<file path="src/rtl/add8u_err_monitor_pkg.sv">
// Shared widths and FSM state type for the approximate-adder error monitor.
package add8u_err_monitor_pkg;

  localparam int OP_W  = 8;
  localparam int ERR_W = 9;
  localparam int SUM_W = 25;
  localparam int CNT_W = 17;

  typedef enum logic [1:0] {
    ACCUM = 2'd0,
    DRAIN = 2'd1,
    HOLD  = 2'd2
  } state_e;

endpackage

</file>
<file path="src/rtl/add8u_err_calc.sv">
// Combinational exact 8-bit sum and 9-bit absolute error against an approximate sum.
module add8u_err_calc
  import add8u_err_monitor_pkg::*;
(
  input  logic [OP_W-1:0]  a,
  input  logic [OP_W-1:0]  b,
  input  logic [ERR_W-1:0] approx,
  output logic [ERR_W-1:0] exact,
  output logic [ERR_W-1:0] err
);

  always_comb begin
    exact = {1'b0, a} + {1'b0, b};
    if (exact >= approx) begin
      err = exact - approx;
    end else begin
      err = approx - exact;
    end
  end

endmodule

</file>
<file path="src/rtl/add8u_err_monitor.sv">
// Windowed error statistics for an approximate 8-bit adder: register the error,
// accumulate sum/max/nonzero-count over WINDOW samples, then hold the result.
module add8u_err_monitor
  import add8u_err_monitor_pkg::*;
#(
  parameter int WINDOW = 256
) (
  input  logic             clk,
  input  logic             rst_n,
  input  logic             in_valid,
  output logic             in_ready,
  input  logic [OP_W-1:0]  in_a,
  input  logic [OP_W-1:0]  in_b,
  input  logic [ERR_W-1:0] in_approx,
  output logic             res_valid,
  input  logic             res_ready,
  output logic [SUM_W-1:0] res_sum_abs_err,
  output logic [ERR_W-1:0] res_max_err,
  output logic [CNT_W-1:0] res_err_count
);

  // Handshake: a transfer happens on a rising edge only when valid and ready
  // are both high; valid may not depend on ready, and held results never change.
  localparam logic [CNT_W-1:0] LAST_IDX = CNT_W'(WINDOW - 1);

  state_e           state_q, state_d;
  logic [CNT_W-1:0] smp_cnt_q, smp_cnt_d;
  logic             s1_valid_q, s1_valid_d;
  logic [ERR_W-1:0] s1_err_q, s1_err_d;
  logic [SUM_W-1:0] sum_q, sum_d;
  logic [ERR_W-1:0] max_q, max_d;
  logic [CNT_W-1:0] err_cnt_q, err_cnt_d;

  logic [ERR_W-1:0] calc_exact;
  logic [ERR_W-1:0] calc_err;
  logic             in_xfer;

  add8u_err_calc u_calc (
    .a      (in_a),
    .b      (in_b),
    .approx (in_approx),
    .exact  (calc_exact),
    .err    (calc_err)
  );

  // Gating with rst_n keeps in_ready low for the whole time reset is asserted.
  assign in_ready        = (state_q == ACCUM) && rst_n;
  assign res_valid       = (state_q == HOLD);
  assign in_xfer         = in_valid && in_ready;
  assign res_sum_abs_err = sum_q;
  assign res_max_err     = max_q;
  assign res_err_count   = err_cnt_q;

  always_comb begin
    state_d    = state_q;
    smp_cnt_d  = smp_cnt_q;
    s1_valid_d = in_xfer;
    s1_err_d   = in_xfer ? calc_err : s1_err_q;
    sum_d      = sum_q;
    max_d      = max_q;
    err_cnt_d  = err_cnt_q;

    if (s1_valid_q) begin
      sum_d     = sum_q + SUM_W'(s1_err_q);
      max_d     = (s1_err_q > max_q) ? s1_err_q : max_q;
      err_cnt_d = err_cnt_q + {{(CNT_W-1){1'b0}}, |s1_err_q};
    end

    case (state_q)
      ACCUM: begin
        if (in_xfer) begin
          smp_cnt_d = smp_cnt_q + 1'b1;
          if (smp_cnt_q == LAST_IDX) state_d = DRAIN;
        end
      end
      DRAIN: state_d = HOLD;
      HOLD: begin
        // Stage 1 is empty here, so clearing cannot lose a pending sample.
        if (res_ready) begin
          state_d   = ACCUM;
          smp_cnt_d = '0;
          sum_d     = '0;
          max_d     = '0;
          err_cnt_d = '0;
        end
      end
      default: state_d = ACCUM;
    endcase
  end

  always_ff @(posedge clk or negedge rst_n) begin
    if (!rst_n) begin
      state_q    <= ACCUM;
      smp_cnt_q  <= '0;
      s1_valid_q <= 1'b0;
      s1_err_q   <= '0;
      sum_q      <= '0;
      max_q      <= '0;
      err_cnt_q  <= '0;
    end else begin
      state_q    <= state_d;
      smp_cnt_q  <= smp_cnt_d;
      s1_valid_q <= s1_valid_d;
      s1_err_q   <= s1_err_d;
      sum_q      <= sum_d;
      max_q      <= max_d;
      err_cnt_q  <= err_cnt_d;
    end
  end

endmodule

</file>
<file path="config.mk">
export PLATFORM = ihp-sg13g2
export DESIGN_NAME = add8u_err_monitor
export DESIGN_NICKNAME = d
export VERILOG_FILES = /design/src/rtl/add8u_err_monitor_pkg.sv /design/src/rtl/add8u_err_calc.sv /design/src/rtl/add8u_err_monitor.sv
export SDC_FILE = /design/constraint.sdc
export NUM_CORES = 1
export LEC_CHECK = 0
export BUFFER_PORTS_ARGS = -buffer_cell sg13g2_buf_2
export CAP_MARGIN = 20
export CORE_ASPECT_RATIO = 1.5
export CORE_UTILIZATION = 40
export CTS_CLUSTER_DIAMETER = 30
export DETAILED_ROUTE_END_ITERATION = 10
export GPL_TIMING_DRIVEN = 0
export HOLD_SLACK_MARGIN = 0.06
export PLACE_DENSITY = 0.69
export SETUP_SLACK_MARGIN = 0.05
export SLEW_MARGIN = 25
export SYNTH_ARGS = -nofsm -noshare
export SYNTH_HDL_FRONTEND = slang
export SYNTH_SLANG_ARGS = --single-unit
</file>
<file path="constraint.sdc">
create_clock -name clk -period 2.8 [get_ports clk]
set_input_delay 0.28 -clock clk [delete_from_list [all_inputs] [get_ports clk]]
set_output_delay 0.28 -clock clk [all_outputs]
set_load 0.01 [all_outputs]
</file>
==> run metrics, run 1 <==
Metal4 WL 238 um; Ant. Diodes 0; failing checks max-fanout violations; WL/cell 22.8 um; Hold Violations, Final 0; Total Routing Usage GR 6.66%; crit path time final 2550 ps; final net count 823; share of the synthesized area in the top cell type 40.0%; setup_tns 0 ps; Post-Syn Instances 668; later-pin clock latency in the skew report 300 ps; Max Slew Vio Count 0; initial antenna violation count 0; core box area 24000 um2; io pins 82; synth unique cells 34; Slew Limit Headroom 87.7%; hold crit path type in2reg; final global-route overflow total 0; Hold Buf Count CTS 0; via count 4665; H-tree depth 4; Syn-to-layout area delta 17.0%; synth warn 1; drt drc 0; vias in the first global route 4677; Critical Path RT 2960 ps; sequential area share after synthesis 40.0%; clock buffer depth 2; pwr/cell area 435 nW/um2; first-pass GRT wire length 28700 um; Setup Skew 9.26 ps; register bit total from synthesis 80; Root Driver buf_8; drt first-iter violations 207; drt total wl 18100 um; commonest non-fill, non-tap cell in the layout nor2_1; Die X 163 um; Synth area leaders dfrbpq_1 (40%), nor2_1 (7.8%), xnor2_1 (7.4%), xor2_1 (5.5%), nand2_1 (4.1%); Least-Margin Pin Slew 310 ps; Via-to-Cell Ratio 5.89; Final period util 91.0%; outcome complete, but fails checks; Max Cap Viol 0; Critical Path Sink Type register; antenna-violating nets left 0; I/O Buffers 68; Die ar. 36900 um2; RSZ-0062 raised after global routing false; clk sinks 80; clock buffer count from CTS 17; PnR Total Power 4990 uW; HPWL after DPL 14300 um; Initial DRT Pass Iterations 4; Crit Path Class in2reg; share of layout cells above drive strength 1 13.4%; Starting Density 40.8%; largest net degree at the start of global routing 17; Rows 50; mean post-synth cell area 14.7 um2; Final GP Congestion 0.521; Fmax achieved 0.393 GHz; Setup violations, final 0; Die H 227 um; Mapped Nets 697; crit path max fanout 8; CP startpoint kind input port; DRT Metal2 WL 10400 um; Metal3 Wirelength 7440 um; area leader, netlist dfrbpq_1; CTS tree built; Arrival @ worst endpoint 2710 ps; Max IR drop VDD 9480 uV; Core Util, Final 47.7%; clk slew on worst S/H paths 30 ps; Leakage 0.851 uW; most frequent cells in the layout nor2_1 (106), dfrbpq_1 (80), buf_2 (77); Netlist Area Pre-Place 9800 um2; tap cells 0; pins over their fanout limit 1
-- stage by stage --
step	worst slack (ps)	cells	hold slack [ps]	area, um2
after floorplan	503	668	263	9800
after detailed placement	-145	768	283	10700
after CTS	149	785	184	11400
final	253	792	195	11500
after global placement	-152	736	284	10400
after global routing	49.7	792	188	11500
-- cell type report --
type | instances | area (um2)
buffer | 46 | 474
clock buffer | 17 | 749
fill | 1434 | 12600
inverter | 32 | 176
multi-input combinational | 510 | 5250
sequential | 80 | 3920
timing repair buffer | 107 | 909
-- final timing paths --
kind                                               start                       endpoint  slack (ps)  cells after the start
worst max-delay path                             in_b[1]        s1_err_q[7]$_DFFE_PN0P_         250                     18
worst min-delay path                           res_ready         state_q[1]$_DFFE_PN0P_         190                      3
worst max register to register   s1_err_q[1]$_DFFE_PN0P_  res_sum_abs_err[24]$_DFF_PN0_         320                     15
worst min register to register  smp_cnt_q[7]$_DFFE_PN0P_       smp_cnt_q[7]$_DFFE_PN0P_         290                      2
max in group asynchronous                          rst_n  res_sum_abs_err[18]$_DFF_PN0_        1880                      4
min in group asynchronous                          rst_n  res_sum_abs_err[22]$_DFF_PN0_         360                      2
-- per-layer routing --
layer   vias to the layer above  global-route usage [%]  part of all wire [%]
Metal1                     2573                       -                     -
Metal2                     2034                    17.6                    57
Metal3                       56                    9.88                    41
Metal4                        2                       0                   1.3
Metal5                        -                       0                 0.028
-- cells in the mapped netlist --
cell,n
and2_1,12
and4_1,9
xnor2_1,50
a22oi_1,8
or2_1,11
buf_4,1
buf_1,36
mux2_1,15
nand2b_1,8
inv_1,31
nor3_1,16
or3_1,5
xor2_1,37
a21oi_1,28
or4_1,1
nand2_2,1
inv_2,1
a221oi_1,16
a21o_1,11
nand2_1,55
nor3_2,1
buf_8,3
nor2_2,1
buf_16,2
dfrbpq_1,80
nor2_1,106
nor2b_1,14
and2_2,1
and3_1,2
buf_2,4
o21ai_1,41
nor4_1,13
nand4_1,18
nand3_1,30
-- registers in the layout (all words and copies together) (netlist names) --
name / count
s1_valid_q: 1
res_sum_abs_err: 25
smp_cnt_q: 17
s1_err_q: 9
res_err_count: 17
res_max_err: 9
state_q: 2
-- critical path: stages --
cell and delay [ps]:
buf_16 50, buf_1 150, xnor2_1 240, nor3_2 80, a221oi_1 210, o21ai_1 230
nand3_1 150, a221oi_1 100, buf_2 110, nor4_1 190, a21o_1 170, a221oi_1 50
buf_2 140, nor2_2 80, buf_8 100, mux2_1 160, xnor2_1 110, o21ai_1 90
-- power breakdown --
group / internal, uW / switching (uW)
logic: 704 / 744
clock network: 853 / 353
registers: 2100 / 241
-- cell families (layout without fill, tap and decap cells) --
family,after synthesis,count (layout),share of synthesized area [%]
mux,15,15,2.78
buf+inv,78,202,6.63
simple gates,304,304,26.7
compound gates,104,104,11.1
flops,80,80,40.0
xor+xnor,87,87,12.9
-- repair_timing --
action	4_1_cts	5_1_grt
endpoints found under the setup margin	0	8
gates resized for setup	0	3
endpoints found under the hold margin	0	0
setup buffers	0	7
(Power assumes the default switching activity.)
==> run 2: changes to the inputs <==
--- a/config.mk
+++ b/config.mk
@@ -7,7 +7,6 @@
 export LEC_CHECK = 0
 export BUFFER_PORTS_ARGS = -buffer_cell sg13g2_buf_2
 export CAP_MARGIN = 20
-export CORE_ASPECT_RATIO = 1.5
 export CORE_UTILIZATION = 40
 export CTS_CLUSTER_DIAMETER = 30
 export DETAILED_ROUTE_END_ITERATION = 10
==> run 2 against run 1 <==
Against the previous run:
- the flow still finishes with violations (max-fanout violations)
- hold slack gained 4.5 ps
- global-route usage grew 0.099 points
- count of clock-buffer cells in the layout is the same
- non-clock buffer count shrank 4
- cell area shrank 0.40%
- clock power is essentially flat
- die area shrank 0.61%
- flip-flop and latch count is the same
- maximum frequency shrank 0.44%
- clock skew shrank 4.0 ps
- setup slack lost 11 ps
- core utilization shrank 0.46 points
- critical path type unchanged
==> run metrics, run 2 (synthesized netlist as in run 1, its figures left out) <==
via count 4695 (+0.64%); pre-CTS setup slack -90.0 ps (+54.9 ps); drt total wl 17800 um (-1.4%); Setup Skew 5.30 ps (-3.96 ps); clock share of power 24.2% (about the same); Final period util 91.4% (+0.40 points); post-CTS setup buffers 0 (unchanged); Crit Path Class in2reg; setup_tns 0 ps (unchanged); antenna-violating nets left 0 (unchanged); drt drc 0 (unchanged); Max IR drop VDD 3350 uV (-65%); Rows 41 (-18%); clock buffer depth 2 (unchanged); Die H 192 um (-16%); sequential share of power 46.9% (about the same); Leakage 0.861 uW (+1.1%); commonest non-fill, non-tap cell in the layout nor2_1; initial antenna violation count 0 (unchanged); Starting Density 40.5% (-0.23 points); crit path time final 2560 ps (+11.3 ps); largest net degree at the start of global routing 17 (unchanged); hold crit path type in2reg; Max Cap Viol 0 (unchanged); Hold Buf Count CTS 0 (unchanged); Critical Path Max Stage Delay 200 ps (-40 ps); Internal 3650 uW (-0.12%); Arrival @ worst endpoint 2730 ps (+20 ps); CP Cell Sequence buf_8 -> buf_1 -> nand4_1 -> and4_1 -> a221oi_1 -> buf_2 -> buf_1 -> nor2_1 -> o21ai_1 -> nand4_1 -> a221oi_1 -> buf_2 -> and2_1 -> a221oi_1 -> buf_2 -> nor2_2 -> buf_8 -> mux2_1 -> a221oi_1 -> o21ai_1; Fmax achieved 0.391 GHz (-0.44%); I/O Buffers 68 (unchanged); final net count 819 (-0.49%); sw frac 26.7% (-0.12 points); Finished Cell Area 11400 um2 (-0.40%); final global-route overflow total 0 (unchanged); outcome complete, but fails checks; dpl cell area 10700 um2 (unchanged); clk slew on worst S/H paths 30 ps (about the same); H-tree depth 4 (unchanged); CP startpoint kind input port; Net Sw Power 1330 uW (-0.73%); tap cells 0 (unchanged); Worst path slowest cell a221oi_1; Die ar. 36700 um2 (-0.61%); Setup violations, final 0 (unchanged); Root Driver buf_8; R2R Setup Slk 390 ps (+70 ps); number of flip-flops in the largest register 25 (unchanged); Hold WS 199 ps (+4.46 ps); Via-to-Cell Ratio 5.96 (+1.2%); Slew Limit Headroom 88.1% (+0.44 points); Critical Path Sink Type register; most frequent cells in the layout nor2_1 (106), dfrbpq_1 (80), buf_2 (74); crit path max fanout 8 (unchanged); core box area 24200 um2 (+0.57%); Most Frequent Cell on Critical Path a221oi_1; Logic pwr share 28.8% (-0.2 points); Critical Path RT 2970 ps (about the same); Least-Margin Pin Slew 298 ps (-11.1 ps); pins over their fanout limit 1 (unchanged); Syn-to-layout area delta 16.6%; WL/cell 22.6 um (-0.92%); Fill cells 1452 (+1.3%); first-pass GRT wire length 29400 um (+2.3%); share of layout cells above drive strength 1 12.9% (-0.44 points); Total Routing Usage GR 6.76% (+0.099 points); RSZ-0062 raised after global routing false; Die X 192 um (+18%); Ant. Diodes 0 (unchanged); clk sinks 80 (unchanged); Final GP Congestion 0.505 (-3.1%); Hold Violations, Final 0 (unchanged); later-pin clock latency in the skew report 300 ps (about the same); Post-CTS Resized 0 (unchanged); pwr/cell area 436 nW/um2 (+0.11%); CTS tree built; clock buffer count from CTS 17 (unchanged); final worst setup slack 242 ps (-11.3 ps); PnR Total Power 4980 uW (-0.28%); io pins 82 (unchanged); failing checks max-fanout violations; Reg area 3920 um2 (unchanged); Max Slew Vio Count 0 (unchanged); drt first-iter violations 260 (+26%); HPWL after DPL 14200 um (-0.58%); multi-input logic area 5230 um2 (-0.21%); vias in the first global route 4766 (+1.9%); Initial DRT Pass Iterations 4 (unchanged)
-- run 2: cell types whose count changed in the layout (fill, tap and decap cells not counted) --
cell,previous run,this run
buf_1,70,69
buf_2,77,74
nor4_1,12,13
nor4_2,1,0
-- run 2: critical path: cells and delay by family --
| family | cells | cell delay [ps] |
|---|---|---|
| AO/OA/AOI/OAI | 6 | 720 |
| multiplexers | 1 | 160 |
| AND/OR/NAND/NOR | 6 | 680 |
| buffers and inverters | 7 | 880 |
-- run 2: path summary, 6_finish.rpt --
kind | start | to | cells after the start
max | in_b[0] | s1_err_q[1]$_DFFE_PN0P_ | 20
min | res_ready | state_q[1]$_DFFE_PN0P_ | 3
max reg2reg | s1_err_q[1]$_DFFE_PN0P_ | res_sum_abs_err[24]$_DFF_PN0_ | 15
min reg2reg | smp_cnt_q[7]$_DFFE_PN0P_ | smp_cnt_q[7]$_DFFE_PN0P_ | 2
max in group asynchronous | rst_n | s1_err_q[3]$_DFFE_PN0P_ | 4
min in group asynchronous | rst_n | smp_cnt_q[7]$_DFFE_PN0P_ | 2
-- run 2: per-stage QoR --
step | instances | utilization, %
detailed placement | 768 | 44.1
global route | 788 | 47.3
floorplan | 668 | -
global placement | 736 | 43.1
CTS | 785 | 47.2
finish | 788 | 47.3
-- run 2: cell type report --
class,instances,share of cell area [%]
Sequential cell,80,34.3
Clock buffer,17,6.56
Inverter,32,1.54
Multi-Input combinational cell,510,45.8
Buffer,46,4.14
Timing Repair Buffer,103,7.65
-- run 2: routing by layer --
layer	global-route usage [%]	up-vias	routed length (um)
Metal4	0	0	177
Metal5	0	-	0
Metal2	17.6	2068	9910
Metal1	-	2569	-
Metal3	10.2	58	7710
-- run 2: power by group through the flow --
stage	sequential [uW]	clock [uW]	combinational, uW
after global placement	2340	0	1400
final	2340	1210	1430
after floorplan	2370	0	909
after detailed placement	2350	0	1440
after global routing	2390	1270	1610
after CTS	2340	1220	1450
==> run 3: changes to the inputs <==
--- a/config.mk
+++ b/config.mk
@@ -12,6 +12,7 @@
 export DETAILED_ROUTE_END_ITERATION = 10
 export GPL_TIMING_DRIVEN = 0
 export HOLD_SLACK_MARGIN = 0.06
+export MAX_ROUTING_LAYER = Metal4
 export PLACE_DENSITY = 0.69
 export SETUP_SLACK_MARGIN = 0.05
 export SLEW_MARGIN = 25
==> run 3 against run 2 <==
Against the previous run:
- the flow still finishes with violations (max-fanout violations)
- count of clock-buffer cells in the layout unchanged
- cell area about the same
- sequential power about the same
==> run metrics, run 3 (synthesized netlist as in run 1, its figures left out) <==
Final period util 90.9% (-0.46 points); Final GP Congestion 0.626 (+24%); WL/cell 22.5 um (-0.33%); largest net degree at the start of global routing 17 (unchanged); Crit Path Class in2reg; Max Cap Viol 0 (unchanged); Starting Density 40.5% (unchanged); antenna-violating nets left 0 (unchanged); Setup violations, final 0 (unchanged); post-layout instance count excluding filler cells 789 (+0.13%); Arrival @ worst endpoint 2720 ps (about the same); tap cells 0 (unchanged); hold crit path type in2reg; CP startpoint kind input port; Fmax achieved 0.393 GHz (+0.51%); crit path time final 2540 ps (-12.9 ps); Leakage 0.860 uW (about the same); Die X 192 um (unchanged); clock buffer depth 2 (unchanged); Die ar. 36700 um2 (unchanged); final net count 820 (+0.12%); pre-CTS setup slack -90.0 ps (unchanged); core box area 24200 um2 (unchanged); Syn-to-layout area delta 16.6% (about the same); Post-CTS Resized 0 (unchanged); RSZ-0062 raised after global routing false; Initial DRT Pass Iterations 4 (unchanged); drt total wl 17800 um (-0.21%); CTS tree built; Via-to-Cell Ratio 5.96 (about the same); via count 4704 (+0.19%); Max Slew Vio Count 0 (unchanged); DP Cell Count 768 (unchanged); io pins 82 (unchanged); crit path max fanout 8 (unchanged); clock buffer count from CTS 17 (unchanged); clk slew on worst S/H paths 30 ps (about the same); Critical Path Sink Type register; commonest non-fill, non-tap cell in the layout nor2_1; Core Util, Final 47.3% (about the same); pwr/cell area 435 nW/um2 (-0.14%); final worst setup slack 255 ps (+12.9 ps); setup_tns 0 ps (unchanged); Setup Skew 7.74 ps (+2.45 ps); share of layout cells above drive strength 1 12.9% (-0.016 points); post-CTS setup buffers 0 (unchanged); Metal4 WL 213 um (+20%); Metal3 Wirelength 7760 um (+0.62%); pins over their fanout limit 1 (unchanged); H-tree depth 4 (unchanged); Die H 192 um (unchanged); final global-route overflow total 0 (unchanged); drt drc 0 (unchanged); vias in the first global route 4803 (+0.78%); Hold Violations, Final 0 (unchanged); number of flip-flops in the largest register 25 (unchanged); first-pass GRT wire length 29300 um (about the same); Hold Buf Count CTS 0 (unchanged); Slew Limit Headroom 88.1% (about the same); Total Routing Usage GR 9.32% (+2.6 points); DRT Metal2 WL 9790 um (-1.2%); most frequent cells in the layout nor2_1 (106), dfrbpq_1 (80), buf_2 (74); drt first-iter violations 262 (+0.77%); Critical Path RT 2970 ps (about the same); initial antenna violation count 0 (unchanged); Rows 41 (unchanged); Least-Margin Pin Slew 298 ps (+0.103 ps); HPWL after DPL 14200 um (unchanged); I/O Buffers 68 (unchanged); Max IR drop VDD 3350 uV (about the same); Ant. Diodes 0 (unchanged); Root Driver buf_8; outcome complete, but fails checks; later-pin clock latency in the skew report 300 ps (about the same); clk sinks 80 (unchanged); failing checks max-fanout violations
==> run 3: cell types whose count changed in the layout (fill, tap and decap cells not counted) <==
cell	previous run	this run
buf_1	69	70
==> run 3: final timing paths <==
kind / startpoint / cells after the start / slack (ps) / endpoint
setup / recovery: in_b[0] / 20 / 260 / s1_err_q[1]$_DFFE_PN0P_
hold / removal: res_ready / 3 / 200 / state_q[1]$_DFFE_PN0P_
setup reg to reg: s1_err_q[1]$_DFFE_PN0P_ / 15 / 410 / res_sum_abs_err[24]$_DFF_PN0_
hold reg to reg: smp_cnt_q[7]$_DFFE_PN0P_ / 2 / 300 / smp_cnt_q[7]$_DFFE_PN0P_
max in group asynchronous: rst_n / 4 / 1900 / s1_err_q[3]$_DFFE_PN0P_
min in group asynchronous: rst_n / 2 / 310 / smp_cnt_q[7]$_DFFE_PN0P_
==> run 3: stage by stage <==
step           area, um2  total power, uW  hold slack [ps]
6_report           11400             4970              199
5_1_grt            11400             5270              187
4_1_cts            11400             5020              184
3_5_place_dp       10700             3790              290
3_3_place_gp       10400             3740              281
2_1_floorplan       9800             3280              263
==> run 3: per-layer routing <==
layer,vias up,global-route usage (%),part of all wire [%]
Metal5,-,-,0
Metal4,0,0,1.2
Metal3,52,10.3,44
Metal2,2081,17.4,55
Metal1,2571,-,-
==> run 3: power breakdown <==
part / internal, uW / switching (uW) / total [uW]
Clock: 853 / 350 / 1200
Sequential: 2100 / 240 / 2340
Combinational: 700 / 733 / 1430
==> run 3: final cells by class <==
cell class	instances	area [um2]
plain buffers	46	474
clock buffers	17	749
fillers	1452	12700
inverters	32	176
multi-input cells	510	5230
flip-flops and latches	80	3920
repair buffers	104	882
==> run 3: critical path, cell delays in order <==
cell	delay (ps)
buf_8	50
buf_1	150
nand4_1	140
and4_1	120
a221oi_1	130
buf_2	120
buf_1	180
nor2_1	90
o21ai_1	100
nand4_1	150
a221oi_1	190
buf_2	130
and2_1	100
a221oi_1	80
buf_2	140
nor2_2	80
buf_8	100
mux2_1	160
a221oi_1	140
o21ai_1	70
